**src/rtl/mem_boot_arbiter_pkg.sv**
```systemverilog
// -----------------------------------------------------------------------------
// mem_boot_arbiter_pkg
// Shared constants for the boot sequencer / memory arbiter slice.
//   - FSM state encodings (3 bits, values are visible on state_o)
//   - default memory geometry (AW/DW)
//   - hold-delay counter sizing
// -----------------------------------------------------------------------------
package mem_boot_arbiter_pkg;

    localparam int AW_DEF       = 5;   // 32 memory locations
    localparam int DW_DEF       = 8;   // byte-wide memory
    localparam int HOLD_CYC_MAX = 15;  // largest supported reset hold delay
    localparam int HOLD_CNT_W   = 4;   // wide enough for HOLD_CYC_MAX

    typedef logic [2:0] state_t;

    localparam state_t ST_IDLE = 3'd0;
    localparam state_t ST_LOAD = 3'd1;
    localparam state_t ST_HOLD = 3'd2;
    localparam state_t ST_RUN  = 3'd3;
    localparam state_t ST_HALT = 3'd4;

endpackage

```
**src/rtl/mem_boot_arbiter_mem_port_mux.sv**
```systemverilog
// -----------------------------------------------------------------------------
// mem_port_mux
// Combinational select of the single memory port between the external loader
// and the CPU core.
//   state                      : current boot FSM state
//   ewr/ead/edat               : loader write strobe, address, data
//   cpu_req/cpu_we/cpu_addr/
//   cpu_wdata/cpu_halt         : CPU request side
//   mem_we/mem_addr/mem_wdata  : memory port
//   cpu_gnt                    : CPU request accepted this cycle
//   ld_wr                      : loader write performed this cycle (for counting)
//
// Handshake: cpu_req is a valid, cpu_gnt is the ready. A transfer happens in
// the cycle where both are high; a request that sees cpu_gnt=0 must be held
// unchanged by the CPU until it is granted.
// -----------------------------------------------------------------------------
module mem_port_mux
    import mem_boot_arbiter_pkg::*;
#(
    parameter int AW = AW_DEF,
    parameter int DW = DW_DEF
) (
    input  state_t        state,
    input  logic          ewr,
    input  logic [AW-1:0] ead,
    input  logic [DW-1:0] edat,
    input  logic          cpu_req,
    input  logic          cpu_we,
    input  logic [AW-1:0] cpu_addr,
    input  logic [DW-1:0] cpu_wdata,
    input  logic          cpu_halt,
    output logic          mem_we,
    output logic [AW-1:0] mem_addr,
    output logic [DW-1:0] mem_wdata,
    output logic          cpu_gnt,
    output logic          ld_wr
);

    always_comb begin
        mem_we    = 1'b0;
        mem_addr  = '0;
        mem_wdata = '0;
        cpu_gnt   = 1'b0;
        ld_wr     = 1'b0;
        case (state)
            ST_LOAD, ST_HALT: begin
                if (ewr) begin
                    mem_we    = 1'b1;
                    mem_addr  = ead;
                    mem_wdata = edat;
                    ld_wr     = 1'b1;
                end
            end
            ST_RUN: begin
                if (ewr) begin
                    // Fixed loader priority: the CPU simply retries next cycle.
                    mem_we    = 1'b1;
                    mem_addr  = ead;
                    mem_wdata = edat;
                    ld_wr     = 1'b1;
                end else begin
                    mem_addr  = cpu_addr;
                    mem_wdata = cpu_wdata;
                    // A halting CPU gets nothing, even in the cycle halt rises.
                    cpu_gnt   = cpu_req & ~cpu_halt;
                    mem_we    = cpu_gnt & cpu_we;
                end
            end
            default: ;
        endcase
    end

endmodule

```
**src/rtl/mem_boot_arbiter.sv**
```systemverilog
// -----------------------------------------------------------------------------
// mem_boot_arbiter
// Boot sequencer and memory arbiter. Holds the CPU in reset while the loader
// writes a program image, releases it HOLD_CYC cycles after ld_done, then
// shares the memory between loader (priority) and CPU.
//   clk, rstreq            : clock, asynchronous active-low reset
//   ld_start, ld_done      : load session open / close pulses
//   ewr, ead, edat         : loader write port
//   cpu_req ... cpu_halt   : CPU memory request side and halt level
//   cpu_gnt                : CPU request accepted this cycle
//   cpu_rvalid, cpu_rdata  : read response, one cycle after a granted read
//   cpu_rst_n              : registered CPU reset, active-low
//   mem_we/addr/wdata      : memory port, mem_rdata is the 1-cycle sync read
//   state_o                : current FSM state
//   wr_count               : loader writes accepted in current/last session
// -----------------------------------------------------------------------------
module mem_boot_arbiter
    import mem_boot_arbiter_pkg::*;
#(
    parameter int AW       = AW_DEF,
    parameter int DW       = DW_DEF,
    parameter int HOLD_CYC = 4
) (
    input  logic          clk,
    input  logic          rstreq,
    input  logic          ld_start,
    input  logic          ld_done,
    input  logic          ewr,
    input  logic [AW-1:0] ead,
    input  logic [DW-1:0] edat,
    input  logic          cpu_req,
    input  logic          cpu_we,
    input  logic [AW-1:0] cpu_addr,
    input  logic [DW-1:0] cpu_wdata,
    input  logic          cpu_halt,
    output logic          cpu_gnt,
    output logic          cpu_rvalid,
    output logic [DW-1:0] cpu_rdata,
    output logic          cpu_rst_n,
    output logic          mem_we,
    output logic [AW-1:0] mem_addr,
    output logic [DW-1:0] mem_wdata,
    input  logic [DW-1:0] mem_rdata,
    output logic [2:0]    state_o,
    output logic [AW:0]   wr_count
);

    localparam logic [HOLD_CNT_W-1:0] HOLD_LAST = HOLD_CNT_W'(HOLD_CYC - 1);
    localparam logic [AW:0]           CNT_SAT   = {(AW+1){1'b1}};

    state_t                state;
    state_t                state_nxt;
    logic [HOLD_CNT_W-1:0] hold_cnt;
    logic [AW:0]           wr_count_q;
    logic                  rst_n_q;
    logic                  rvalid_q;
    logic [DW-1:0]         rdata_q;
    logic                  ld_wr;

    mem_port_mux #(
        .AW(AW),
        .DW(DW)
    ) u_mux (
        .state     (state),
        .ewr       (ewr),
        .ead       (ead),
        .edat      (edat),
        .cpu_req   (cpu_req),
        .cpu_we    (cpu_we),
        .cpu_addr  (cpu_addr),
        .cpu_wdata (cpu_wdata),
        .cpu_halt  (cpu_halt),
        .mem_we    (mem_we),
        .mem_addr  (mem_addr),
        .mem_wdata (mem_wdata),
        .cpu_gnt   (cpu_gnt),
        .ld_wr     (ld_wr)
    );

    // ld_start overrides everything else (including ld_done in the same
    // cycle) and always (re)opens a session.
    always_comb begin
        state_nxt = state;
        if (ld_start) begin
            state_nxt = ST_LOAD;
        end else begin
            case (state)
                ST_IDLE: ;
                ST_LOAD: if (ld_done) state_nxt = ST_HOLD;
                ST_HOLD: if (hold_cnt == HOLD_LAST) state_nxt = ST_RUN;
                ST_RUN:  if (cpu_halt) state_nxt = ST_HALT;
                ST_HALT: ;
                default: state_nxt = ST_IDLE;
            endcase
        end
    end

    always_ff @(posedge clk or negedge rstreq) begin
        if (!rstreq) begin
            state      <= ST_IDLE;
            hold_cnt   <= '0;
            wr_count_q <= '0;
            rst_n_q    <= 1'b0;
            rvalid_q   <= 1'b0;
            rdata_q    <= '0;
        end else begin
            state <= state_nxt;

            // Counts HOLD cycles; starts from zero on every HOLD entry.
            if (state == ST_HOLD) begin
                hold_cnt <= hold_cnt + 1'b1;
            end else begin
                hold_cnt <= '0;
            end

            if (ld_start) begin
                wr_count_q <= '0;
            end else if (ld_wr && (wr_count_q != CNT_SAT)) begin
                wr_count_q <= wr_count_q + 1'b1;
            end

            // Registered from the next state so the CPU leaves reset on the
            // first RUN cycle and re-enters it on the first LOAD cycle.
            rst_n_q <= (state_nxt == ST_RUN) || (state_nxt == ST_HALT);

            rvalid_q <= cpu_gnt & ~cpu_we;
            if (rvalid_q) begin
                rdata_q <= mem_rdata;
            end
        end
    end

    // The memory already registers the read, so during the rvalid cycle the
    // data is passed straight through; rdata_q keeps it stable afterwards.
    assign cpu_rdata  = rvalid_q ? mem_rdata : rdata_q;
    assign cpu_rvalid = rvalid_q;
    assign cpu_rst_n  = rst_n_q;
    assign state_o    = state;
    assign wr_count   = wr_count_q;

endmodule

```
**config.mk**
```make
export PLATFORM = ihp-sg13g2
export DESIGN_NAME = mem_boot_arbiter
export DESIGN_NICKNAME = d
export VERILOG_FILES = /design/src/rtl/mem_boot_arbiter_pkg.sv /design/src/rtl/mem_boot_arbiter_mem_port_mux.sv /design/src/rtl/mem_boot_arbiter.sv
export SDC_FILE = /design/constraint.sdc
export NUM_CORES = 1
export LEC_CHECK = 0
export ABC_AREA = 1
export ABC_CLOCK_PERIOD_IN_PS = 1000
export BUFFER_PORTS_ARGS = -buffer_cell sg13g2_buf_2
export CAP_MARGIN = 5
export CORE_AREA = 18 18 97 92
export DETAILED_ROUTE_END_ITERATION = 10
export DIE_AREA = 0 0 115 110
export PLACE_DENSITY = 0.81
export SLEW_MARGIN = 10
export SYNTH_ARGS = -nofsm -noshare
export SYNTH_HDL_FRONTEND = slang
export SYNTH_SLANG_ARGS = --single-unit
```
**constraint.sdc**
```tcl
create_clock -name clk -period 1 [get_ports clk]
set_input_delay 0.25 -clock clk [delete_from_list [all_inputs] [get_ports clk]]
set_output_delay 0.25 -clock clk [all_outputs]
set_load 0.05 [all_outputs]
```
**Word-level counts from Yosys, hierarchy flattened**

Cells that the tools add are included.

- Bitwise logic cells: 5
- Equality and inequality tests: 8
- Reductions and logical operators: 7
- Muxes and demuxes: 21
- Add/sub/neg operators: 2

Operators by type and width:

| operator | count |
|---|---|
| two-way mux 8 bit | 3 |
| one-hot mux 8 bit (2 select lines) | 1 |
| two-way mux 3 bit | 4 |
| two-way mux 6 bit | 2 |
| one-hot mux 3 bit (4 select lines) | 1 |
| two-way mux 5 bit | 2 |
| one-hot mux 5 bit (2 select lines) | 1 |
| equality test 3 x 2 -> 1 bit (second input constant) | 3 |
| adder 6 x 1 -> 6 bit (second input constant) | 1 |
| equality test 3 bit (second input constant) | 2 |
| inequality test 6 bit (second input constant) | 1 |
| two-way mux 1 bit | 5 |
| adder 4 x 1 -> 4 bit (second input constant) | 1 |
| equality test 4 x 2 -> 1 bit (second input constant) | 1 |
| two-way mux 4 bit | 1 |
| OR reduction 2 bit | 2 |
| AND 1 bit | 3 |
| equality test 3 x 1 -> 1 bit (second input constant) | 1 |
| zero test 3 bit | 1 |
| OR reduction 3 bit | 1 |
| inverter 1 bit | 2 |
| one-hot mux 1 bit (2 select lines) | 1 |
| nonzero test 2 bit | 1 |
| logical AND 1 bit | 1 |
| logical OR 1 bit | 1 |

- Bits in registers: 23
- Output and inout bits: 34
- Bits of input ports: 42

**Depth between registers and ports, before layout**

Gate-level depths: netlist (run 1).

- Depth in word-level cells: 6
- Mapped depth: 7
- Gate-level depth less buffers: 7

**Hierarchy**

From an unflattened synthesis (run 1), not the netlist that was laid out.

- Cell total of the unflattened synthesis: 157
- Area total of the unflattened synthesis: 2366.0 um2

By module, submodules not included:

| module | cells an instance | area an instance (um2) | sequential area each (um2) | instances |
|---|---|---|---|---|
| mem_boot_arbiter | 101 | 1863.4 | 1126.7 | 1 |
| mem_port_mux | 56 | 502.6 | 0.0 | 1 |

**Worst setup path after synthesis (run 1)**

OpenSTA, ideal clock, no wires.

- Path kind: register to output
- Start: register state[0] (netlist: state_o[0])
- End: output port mem_addr[1]
- Setup slack: -0.444 ns
- Cell stages (with the launch flop): 6
- Required time: 0.750 ns
- Data arrival time: 1.194 ns
- Path buffers: 1
- Path through: dfrbpq_1 nand2_2 nor3_1 inv_1 buf_2 o21ai_1

- Longest elaborated chain between the ends: 3
- Elaborated cells between the ends (all ways): 5
- Those cells by class: eq/ne: 3; mux: 1; reduce/logical: 1

Ends and longest elaborated chain:

| item | line | text |
|---|---|---|
| from (decl) | mem_boot_arbiter.sv:51 | `state_t state;` |
| from (signal assigned) | mem_boot_arbiter.sv:107 | `state <= state_nxt;` |
| equality test 3 x 1 -> 1 bit or equality test 3 bit (tied branches) | mem_boot_arbiter_mem_port_mux.sv:45 | `case (state)` |
| OR reduction 2 bit | mem_boot_arbiter_mem_port_mux.sv:45 |  |
| one-hot mux 5 bit (2 select lines) (*) | mem_boot_arbiter_mem_port_mux.sv:45 |  |
| to (decl) | mem_boot_arbiter.sv:41 | `output logic [AW-1:0] mem_addr,` |

Mark *: on every way between the ends. The rest lies on a longest branch, timed or not.

**Worst setup path in the final report (run 1)**

- Start: register state[1] (netlist: state_o[1])
- End: output port mem_wdata[4]

- Longest elaborated chain between the ends: 3
- Elaborated cells between the ends (all ways): 5
- Those cells by class: eq/ne: 3; mux: 1; reduce/logical: 1

Ends and longest elaborated chain:

| item | line | text |
|---|---|---|
| equality test 3 x 1 -> 1 bit or equality test 3 bit (tied branches) | mem_boot_arbiter_mem_port_mux.sv:45 |  |
| OR reduction 2 bit | mem_boot_arbiter_mem_port_mux.sv:45 |  |
| one-hot mux 8 bit (2 select lines) (*) | mem_boot_arbiter_mem_port_mux.sv:45 |  |
| to (decl) | mem_boot_arbiter.sv:42 | `output logic [DW-1:0] mem_wdata,` |

Marks and branches as above.

==> impl_results.md, run 1 <==
- Outcome: finished with violations
- Failing checks: negative setup slack
- Xor/xnor share of the synthesized area: 0%
- Crit-path max FO: 8
- Simple-Gate Fraction of Synth Area: 26.7%
- Slew Viols, Final: 0
- 1st-iter DRT viols: approximately 110
- Tapcells: 0
- Clk_skew: 0.00672 ns
- Hold Slack: 0.193 ns
- Core Area: around 5700 sq um
- Clock transition time at the flip-flop clock pins of the worst setup and hold paths: approximately 0.050 ns
- Clk buf depth: 2
- CTS tree: built
- Cell Area, Synth: 2270 sq um
- CP Data Required Time: 0.75 ns
- Starting Density: 40.2%
- GRT overflow: 0
- Synth Area per Inst: 14.8 sq um
- Critical path's slowest cell: dfrbpq_2
- Clock latency on the worst-skew pair: between 0.15 and 0.2 ns
- Post-route antenna net violation count: 0
- Root Buffer: buf_4
- Cell Count Post-Placement: 249
- HP Start: cpu_we
- Max-fanout violation count: 0
- IO Count: 76
- Most common cell after layout, fill and taps aside: buf_2
- CP Class: flip-flop to output pin
- Number of global-route vias before repair: 1350
- Commonest non-fill, non-tap cells in the layout: buf_2 (58), buf_1 (33), inv_1 (26)
- Fin crit period: roughly 1.3 ns
- Critical path buffers and inverters: 3
- Net Sw Frac: 25.2%
- Wire per inst: 22.4 um
- Metal2 Routed Length: about 3700 um
- Number of synthesized register bits: 23
- Diode count: 0
- Cell Count, Final, Fillers Out: 276
- Period utilisation layout: 133%
- CP Capture Type: output pin
- Distinct cell type count after synthesis: 23
- Final core utilization: 65.5%
- Slew margin rel.: 94.4%
- Leakage: between 0.15 and 0.2 uW
- Worst VDD drop: 2.48 mV
- Die area: 12700 sq um
- Post-synthesis mux area share: 6.38%
- Metal3 WL: 2400 um
- Post-synthesis instance total: 154
- Clock sink count: 23
- Fin nets: ~320
- Sequential-to-total area share from yosys stat: 49.6%
- Synth warnings: 1
- Final Hold Vio Count: 0
- Worst Path Arrival: 1.08 ns
- Critical-path cell list: inv_8, nand3_1, a21oi_2, buf_8, nand2_2, o21ai_1, buf_4
- Die Wd: around 120 um
- PortBufs: 75
- Cts bufs inserted: 5
- GPL Wtd Cong: 0.553
- Setup ws final: -0.329 ns
- Drt total wl: a little over 6000 um
- Iteration count of the initial detailed-routing pass: 4
- Pwr/cell area: 690 nW/um^2
- MaxCap Viol Count: 0
- Share of layout cells above drive strength 1: 46.4%
- Worst-Margin Slew: around 0.14 ns
- Internal: 1910 uW
- Critical Path Source: state_o[1]
- H-tree lvl count: 2
- Fmax: 753 MHz
- DRC: 0
- Die height: about 110 um
- Floorplan row count: 19
- Startpoint types: flip-flop
- Sw power: about 640 uW
- Syn nets: 196
- Top delay family on crit path: buffers and inverters
- Reg2reg start: state_o[1]
- First-pass GRT wire length: 9170 um
- Max incr delay on CP: approximately 0.21 ns
- Hold_buf cts: 0
- RSZ-0062 raised after global routing: true
- GRT Overall Usage: between 6 and 7%
- Combinational Power Share: 30.0%
- Synth-to-layout area growth: 62.9%
- Vias per cell: 4.84
- Via Count: approximately 1300
- Sequential power share: 54.2%
- Endpoints failing setup: 28
- Initial antenna violation count: 0
- Largest family of logic cells by synthesized area: simple AND/OR/NAND/NOR gates
- Compound-Gate Fraction of Synth Area: 7.42%
- Largest net degree at the start of global routing: 9
- Clk network pwr share: 15.8%
- Worst Hold Class: primary input to flip-flop
- Metal4 wire length: slightly below 50 um
- Hpwl dp: between 4000 and 5000 um
timing repair:
item	CTS	global route
endpoints found under the setup margin	28	33
setup buffers	13	6
pin swaps	3	2
gates resized for setup	40	15
gates cloned	0	0
stage by stage:
stage	worst slack [ns]	area (sq um)	power (uW)	setup TNS, ns
6_report	-0.329	3700	2560	-5.17
5_1_grt	-0.444	3700	2650	-7.43
4_1_cts	-0.326	3600	2520	-5.22
3_5_place_dp	-0.151	3170	1980	-1.98
3_3_place_gp	-0.0713	3170	1970	-1.02
2_1_floorplan	-0.271	2320	1760	-3.39
cell families after synthesis:
group,count (synthesis)
multiplexers,8
AO/OA/AOI/OAI,18
AND/OR/NAND/NOR,71
buffers and inverters,34
flip-flops,23
registers in the layout, summed over array words and instances, names as in the netlist:
register / count
state_o: 3
wr_count: 6
rdata_q: 8
cpu_rst_n: 1
hold_cnt: 4
cpu_rvalid: 1
per-layer routing:
layer / global-route usage, % / share of wire (%)
Metal4: 0 / 0.79
Metal2: 17.0 / 60
Metal5: 0 / 0
Metal3: 9.91 / 39
synthesized netlist by cell type:
cell / count / share of area (%)
nand2_2: 4 / 1.9
nand2b_1: 4 / 1.6
a21oi_1: 3 / 1.2
nor3_2: 1 / 0.72
nor2_1: 10 / 3.2
nor3_1: 7 / 2.8
buf_1: 2 / 0.64
nand2_1: 25 / 8.0
buf_8: 1 / 1.0
nand3b_1: 1 / 0.56
nor2b_1: 1 / 0.40
dfrbpq_1: 23 / 50
nand4_1: 3 / 1.4
mux2_1: 8 / 6.4
a21oi_2: 1 / 0.64
buf_2: 1 / 0.40
o21ai_1: 14 / 5.6
and2_1: 1 / 0.40
nand3_1: 13 / 5.2
inv_2: 1 / 0.32
inv_8: 1 / 0.80
inv_1: 28 / 6.7
and3_1: 1 / 0.56
power groups by stage:
| stage | clock (uW) | sequential [uW] | combinational, uW |
|---|---|---|---|
| final | 403 | 1390 | 766 |
| after global routing | 450 | 1390 | 812 |
| after CTS | 414 | 1380 | 726 |
| after detailed placement | 0 | 1400 | 583 |
| after global placement | 0 | 1400 | 573 |
| after floorplan | 0 | 1430 | 324 |
cell type report:
type,count,area (sq um)
clock buffers,7,87.1
clock inverters,1,5.44
fillers,290,1950
inverters,30,183
multi-input cells,97,989
flip-flops and latches,23,1140
repair buffers,118,1300
final timing paths:
check	to	slack, ns	depth (start not counted)
max in group asynchronous	rdata_q[0]	0.50	2
min reg2reg	hold_cnt[0]	0.28	1
min	cpu_rvalid	0.19	2
max reg2reg	wr_count[1]	-0.07	9
min in group asynchronous	state_o[1]	0.29	1
max	mem_wdata[4]	-0.33	7
Power figures use the tool's default switching activity.
==> inputs of run 2 (changes only) <==
Settings changed: CORE_AREA 18 18 97 92 to 22 22 101 96, DIE_AREA 0 0 115 110 to 0 0 123 118, REMOVE_ABC_BUFFERS from default to 1.
==> run 2 against run 1 <==
  * The flow still finishes with violations (negative setup slack)
  * Setup slack better by 0.011 ns
  * Cell area down 4.6%
  * Sequential share of layout area up 1.3 points
  * Cell count down 6.2%
  * Largest power group unchanged
==> impl_results.md, run 2 (synthesis gave the netlist of run 1 again) <==
- Outcome: finished with violations (unchanged)
- Failing checks: negative setup slack (unchanged)
- Worst VDD drop: 3.82 mV (was 2.48 mV)
- Largest net degree at the start of global routing: 9 (unchanged)
- Fin crit period: 1.32 ns (was 1.33 ns)
- Diode count: 0 (unchanged)
- Cts bufs inserted: 5 (unchanged)
- Die height: 118 um (was 110 um)
- Clock transition time at the flip-flop clock pins of the worst setup and hold paths: 0.04 ns (was 0.05 ns)
- Core Area: 5650 sq um (unchanged)
- Share of layout cells above drive strength 1: 46.3% (was 46.4%)
- GRT Overall Usage: 6.10% (was 6.57%)
- IO Count: 76 (unchanged)
- Clock sink count: 23 (unchanged)
- Via Count: 1297 (was 1337)
- Power consumption: 2440 uW (was 2560 uW)
- Pre-CTS worst setup slack: -0.144 ns (was -0.151 ns)
- Pwr/cell area: 691 nW/um^2 (was 690 nW/um^2)
- Cell Count, Final, Fillers Out: 259 (was 276)
- Slew margin rel.: 91.8% (was 94.4%)
- Endpoints failing setup: 25 (was 28)
- Critical-path cell list: inv_8, nand3_1, a21oi_2, buf_2, nand2_2, o21ai_1, buf_4 (was inv_8, nand3_1, a21oi_2, buf_8, nand2_2, o21ai_1, buf_4)
- DRC: 0 (unchanged)
- Fmax: 759 MHz (was 753 MHz)
- Critical path buffers and inverters: 3 (unchanged)
- Max incr delay on CP: 0.21 ns (about the same)
- Final Hold Vio Count: 0 (unchanged)
- Die area: 14500 sq um (was 12700 sq um)
- Top delay family on crit path: buffers and inverters (unchanged)
- Setup ws final: -0.317 ns (was -0.329 ns)
- Most common cell after layout, fill and taps aside: buf_2 (unchanged)
- Startpoint types: flip-flop (unchanged)
- First-pass GRT wire length: 9730 um (was 9170 um)
- 1st-iter DRT viols: 38 (was 114)
- Cell Count Post-Placement: 247 (was 249)
- H-tree lvl count: 2 (unchanged)
- Clock latency on the worst-skew pair: 0.18 ns (was 0.19 ns)
- Iteration count of the initial detailed-routing pass: 4 (unchanged)
- Leakage: 0.160 uW (was 0.154 uW)
- Hpwl dp: 5030 um (was 4730 um)
- Crit-path max FO: 4 (was 8)
- Critical path's slowest cell: dfrbpq_2 (unchanged)
- Initial antenna violation count: 0 (unchanged)
- Vias per cell: 5.01 (was 4.84)
- Top reg by flops: rdata_q (unchanged)
- Tapcells: 0 (unchanged)
- CP Class: flip-flop to output pin (unchanged)
- Synth-to-layout area growth: 55.4% (was 62.9%)
- Dpl cell area: 3130 sq um (was 3170 sq um)
- CP Capture Type: output pin (unchanged)
- RSZ-0062 raised after global routing: true (unchanged)
- Root Buffer: buf_4 (unchanged)
- Worst Hold Class: primary input to flip-flop (unchanged)
- MaxCap Viol Count: 0 (unchanged)
- Die Wd: 123 um (was 115 um)
- Clk buf depth: 2 (unchanged)
- Clk_skew: 0.00529 ns (was 0.00672 ns)
- Post-route antenna net violation count: 0 (unchanged)
- Worst-Margin Slew: 0.205 ns (was 0.140 ns)
- Floorplan row count: 19 (unchanged)
- Starting Density: 40.2% (unchanged)
- Period utilisation layout: 132% (was 133%)
- CP Data Required Time: 0.75 ns (about the same)
- Largest register FFs: 8 (unchanged)
- Number of global-route vias before repair: 1417 (was 1350)
- GPL Wtd Cong: 0.623 (was 0.553)
- GRT overflow: 0 (unchanged)
- Worst Path Arrival: 1.07 ns (was 1.08 ns)
- Commonest non-fill, non-tap cells in the layout: buf_2 (56), inv_1 (27), buf_4 (25) (was buf_2 (58), buf_1 (33), inv_1 (26))
- Drt total wl: 6150 um (was 6180 um)
- Slew Viols, Final: 0 (unchanged)
- CTS tree: built (unchanged)
- Wire per inst: 23.7 um (was 22.4 um)
- Fin nets: 302 (was 317)
- PortBufs: 75 (unchanged)
- Final instance area: 3530 sq um (was 3700 sq um)
- Max-fanout violation count: 0 (unchanged)
-- run 2: cell types whose count changed in the layout (fill, tap and decap cells not counted), sizes merged --
cell,delta
buf,-17
-- run 2: power breakdown --
part	total (uW)	internal (uW)	switching, uW
Combinational	689	285	403
Sequential	1380	1360	25.0
Clock	371	187	184
-- run 2: timing repair --
| action | in CTS | in global routing |
|---|---|---|
| setup buffers | 12 | 3 |
| hold buffers | 0 | 0 |
| setup endpoints to repair | 29 | 34 |
| gates resized for setup | 41 | 13 |
| pin swaps | 8 | 6 |
| cloned | 0 | 0 |
-- run 2: layout make-up --
cell class | count | area (sq um)
fill | 295 | 2120
timing repair buffer | 103 | 1160
clock buffer | 5 | 72.6
clock inverter | 1 | 5.44
sequential | 23 | 1130
multi-input combinational | 97 | 982
inverter | 30 | 181
-- run 2: path summary, 6_finish.rpt --
check | from | endpoint | slack, ns | depth (start not counted)
max in group asynchronous | rstreq | rdata_q[4] | 0.47 | 2
hold / removal | cpu_we | cpu_rvalid | 0.18 | 2
setup reg to reg | state_o[1] | wr_count[3] | -0.04 | 9
hold reg to reg | hold_cnt[0] | hold_cnt[0] | 0.27 | 1
min in group asynchronous | rstreq | rdata_q[7] | 0.28 | 1
setup / recovery | state_o[1] | mem_wdata[5] | -0.32 | 7
-- run 2: metal layers --
metal | global-route usage, % | vias up | wire length [um] | share of wire (%)
Metal1 | - | 717 | - | -
Metal2 | 15.7 | 563 | 3300 | 54
Metal3 | 9.55 | 17 | 2800 | 46
Metal4 | 0 | 0 | 46 | 0.75
Metal5 | 0 | - | 0 | 0
-- run 2: worst register-to-register path: stages (launching register included) --
cell and delay, ns:
dfrbpq_2 0.21, inv_8 0.03, nand3_1 0.11, a21oi_2 0.14, buf_1 0.12, buf_8 0.09, nand2_2 0.09, nand2_2 0.05
nand2_1 0.05, nand2_1 0.04
-- run 2: per-stage QoR --
step           utilization (%)  hold slack, ns  setup TNS [ns]
2_1_floorplan                -           0.245           -6.87
3_3_place_gp              55.3           0.261           -1.78
3_5_place_dp              55.3           0.267           -2.35
4_1_cts                   61.9           0.171           -4.97
5_1_grt                   62.5           0.164           -6.60
6_report                  62.5           0.177           -4.50
==> inputs of run 3 (changes only) <==
Settings changed: ABC_CLOCK_PERIOD_IN_PS 1000 to 1250, CORE_AREA 22 22 101 96 to 22 22 98 93, DIE_AREA 0 0 123 118 to 0 0 120 115, PLACE_DENSITY 0.81 to 0.84, SKIP_LAST_GASP from default to 1, TNS_END_PERCENT from default to 5.
Clock period 1 ns to 1.25 ns, I/O delays scaled along.
==> run 3 against run 2 <==
  * The run still ends with negative setup slack unresolved
  * Global-route usage about the same
  * Sequential power shrank 20%
  * Combinational power decreased by 29%
  * Non-clock buffer count increased by 7
  * Via count rose by 3.5%
  * Cell area down 4.4%
  * Die area shrank 4.9%
  * Cell count is 2.7% higher
==> impl_results.md, run 3 (synthesis gave the netlist of run 1 again) <==
- Net Sw Frac: 25.6% (was 25.1%)
- Fmax: 684 MHz
- Die height: 115 um (was 118 um)
- First-pass GRT wire length: 8780 um (was 9730 um)
- Period utilisation layout: 117%
- Number of global-route vias before repair: 1343 (was 1417)
- Internal: 1410 uW (was 1830 uW)
- Die Wd: 120 um (was 123 um)
- Final core utilization: 65.4% (was 62.5%)
- IO Count: 76 (unchanged)
- 1st-iter DRT viols: 63 (was 38)
- Wire per inst: 23.0 um (was 23.7 um)
- Cell Count Post-Placement: 238 (was 247)
- Failing checks: negative setup slack (unchanged)
- GRT overflow: 0 (unchanged)
- Crit-path max FO: 8 (was 4)
- Pwr/cell area: 562 nW/um^2 (was 691 nW/um^2)
- Clock transition time at the flip-flop clock pins of the worst setup and hold paths: 0.04 ns (about the same)
- Root Buffer: buf_4 (unchanged)
- GPL Wtd Cong: 0.615 (was 0.623)
- Clk buf depth: 2 (unchanged)
- Worst Path Arrival: 1.15 ns (was 1.07 ns)
- Cell Count, Final, Fillers Out: 266 (was 259)
- Sw power: 485 uW (was 612 uW)
- Sequential power share: 58.2% (was 56.6%)
- Final Hold Vio Count: 0 (unchanged)
- Cts bufs inserted: 5 (unchanged)
- Largest register FFs: 8 (unchanged)
- Worst-Margin Slew: 0.229 ns (was 0.205 ns)
- Setup TNS: -2.97 ns (was -4.50 ns)
- Die area: 13800 sq um (was 14500 sq um)
- Share of layout cells above drive strength 1: 39.1% (was 46.3%)
- Clock latency on the worst-skew pair: 0.19 ns (was 0.18 ns)
- Tapcells: 0 (unchanged)
- CP Data Required Time: 0.94 ns (was 0.75 ns)
- Core Area: 5160 sq um (was 5650 sq um)
- MaxCap Viol Count: 0 (unchanged)
- Fin crit period: 1.46 ns
- H-tree lvl count: 2 (unchanged)
- Worst Hold Class: primary input to flip-flop (unchanged)
- Diode count: 0 (unchanged)
- Hold_buf cts: 0 (unchanged)
- Critical-path cell list: inv_8, nand3_1, buf_1, a21oi_2, buf_8, nand2_2, o21ai_1, buf_4 (was inv_8, nand3_1, a21oi_2, buf_2, nand2_2, o21ai_1, buf_4)
- Top reg by flops: rdata_q (unchanged)
- Setup ws final: -0.213 ns (was -0.317 ns)
- Iteration count of the initial detailed-routing pass: 4 (unchanged)
- Startpoint types: flip-flop (unchanged)
- PortBufs: 75 (unchanged)
- Post-route antenna net violation count: 0 (unchanged)
- Slew margin rel.: 90.9% (was 91.8%)
- Endpoints failing setup: 17 (was 25)
- Most common cell after layout, fill and taps aside: buf_2 (unchanged)
- Via Count: 1343 (was 1297)
- Critical path's slowest cell: dfrbpq_2 (unchanged)
- CTS tree: built (unchanged)
- Clk_skew: 0.00193 ns (was 0.00529 ns)
- GRT Overall Usage: 6.08% (was 6.10%)
- Leakage: 0.135 uW (was 0.160 uW)
- CP Capture Type: output pin (unchanged)
- Clk network pwr share: 16.1% (was 15.2%)
- Drt total wl: 6130 um (was 6150 um)
- Max incr delay on CP: 0.21 ns (about the same)
- Max-fanout violation count: 0 (unchanged)
- Vias per cell: 5.05 (was 5.01)
- Clock sink count: 23 (unchanged)
- CP Class: flip-flop to output pin (unchanged)
- Hpwl dp: 4780 um (was 5030 um)
- Initial antenna violation count: 0 (unchanged)
- FF-to-FF setup slack: -0.17 ns (was -0.04 ns)
- Worst VDD drop: 2.72 mV (was 3.82 mV)
- Fin nets: 309 (was 302)
- Combinational Power Share: 25.7% (was 28.2%)
- DRC: 0 (unchanged)
- Largest net degree at the start of global routing: 9 (unchanged)
- Synth-to-layout area growth: 48.5% (was 55.4%)
- Outcome: finished with violations (unchanged)
- RSZ-0062 raised after global routing: true (unchanged)
- Slew Viols, Final: 0 (unchanged)
- Starting Density: 44.1% (was 40.2%)
- Commonest non-fill, non-tap cells in the layout: buf_2 (67), buf_1 (30), inv_1 (29) (was buf_2 (56), inv_1 (27), buf_4 (25))
- Floorplan row count: 18 (was 19)
run 3: layer usage:
layer | wire length [um] | share of wire [%] | global-route usage, %
Metal2 | 2930 | 48 | 14.0
Metal3 | 3140 | 51 | 10.8
Metal4 | 56 | 0.91 | 0
Metal5 | 0 | 0 | 0
run 3: worst paths after layout:
path	cells past startpoint	end	from
min reg2reg	1	hold_cnt[0]	hold_cnt[0]
max in group asynchronous	2	wr_count[3]	rstreq
min	2	cpu_rvalid	cpu_we
max reg2reg	16	cpu_rst_n	state_o[1]
min in group asynchronous	1	cpu_rvalid	rstreq
max	8	mem_wdata[6]	state_o[1]
run 3: worst max-delay path, delay by kind of cell (launching register included):
kind,cells,cell delay (ns)
AO/OA/AOI/OAI,2,0.18
buffers and inverters,4,0.42
flip-flops,1,0.21
AND/OR/NAND/NOR,2,0.15
run 3: final cells by class:
cell class	count	area (sq um)
clock inverters	1	5.44
clock buffers	5	72.6
inverters	30	178
flip-flops and latches	23	1130
fillers	262	1780
repair buffers	110	1030
multi-input cells	97	956
run 3: metrics by stage:
step	worst slack (ns)	area [sq um]	hold slack, ns	total power (uW)
floorplan	-0.257	2230	0.245	1390
global placement	-0.0495	3020	0.260	1560
detailed placement	-0.0811	3020	0.268	1560
CTS	-0.150	3300	0.255	1890
global route	-0.294	3380	0.250	1970
finish	-0.213	3380	0.252	1900
run 3: power by group through the flow:
stage                     clock network (uW)  registers (uW)  logic [uW]
after CTS                                311            1100         474
after detailed placement                   0            1120         446
after floorplan                            0            1140         247
final                                    305            1100         488
after global placement                     0            1110         441
after global routing                     345            1110         517
run 3: repair_timing:
item                                    4_1_cts  5_1_grt
resized for setup                            17        5
cloned                                        0        0
setup buffers                                16        6
pin swaps                                     2        1
endpoints found under the setup margin       15       18
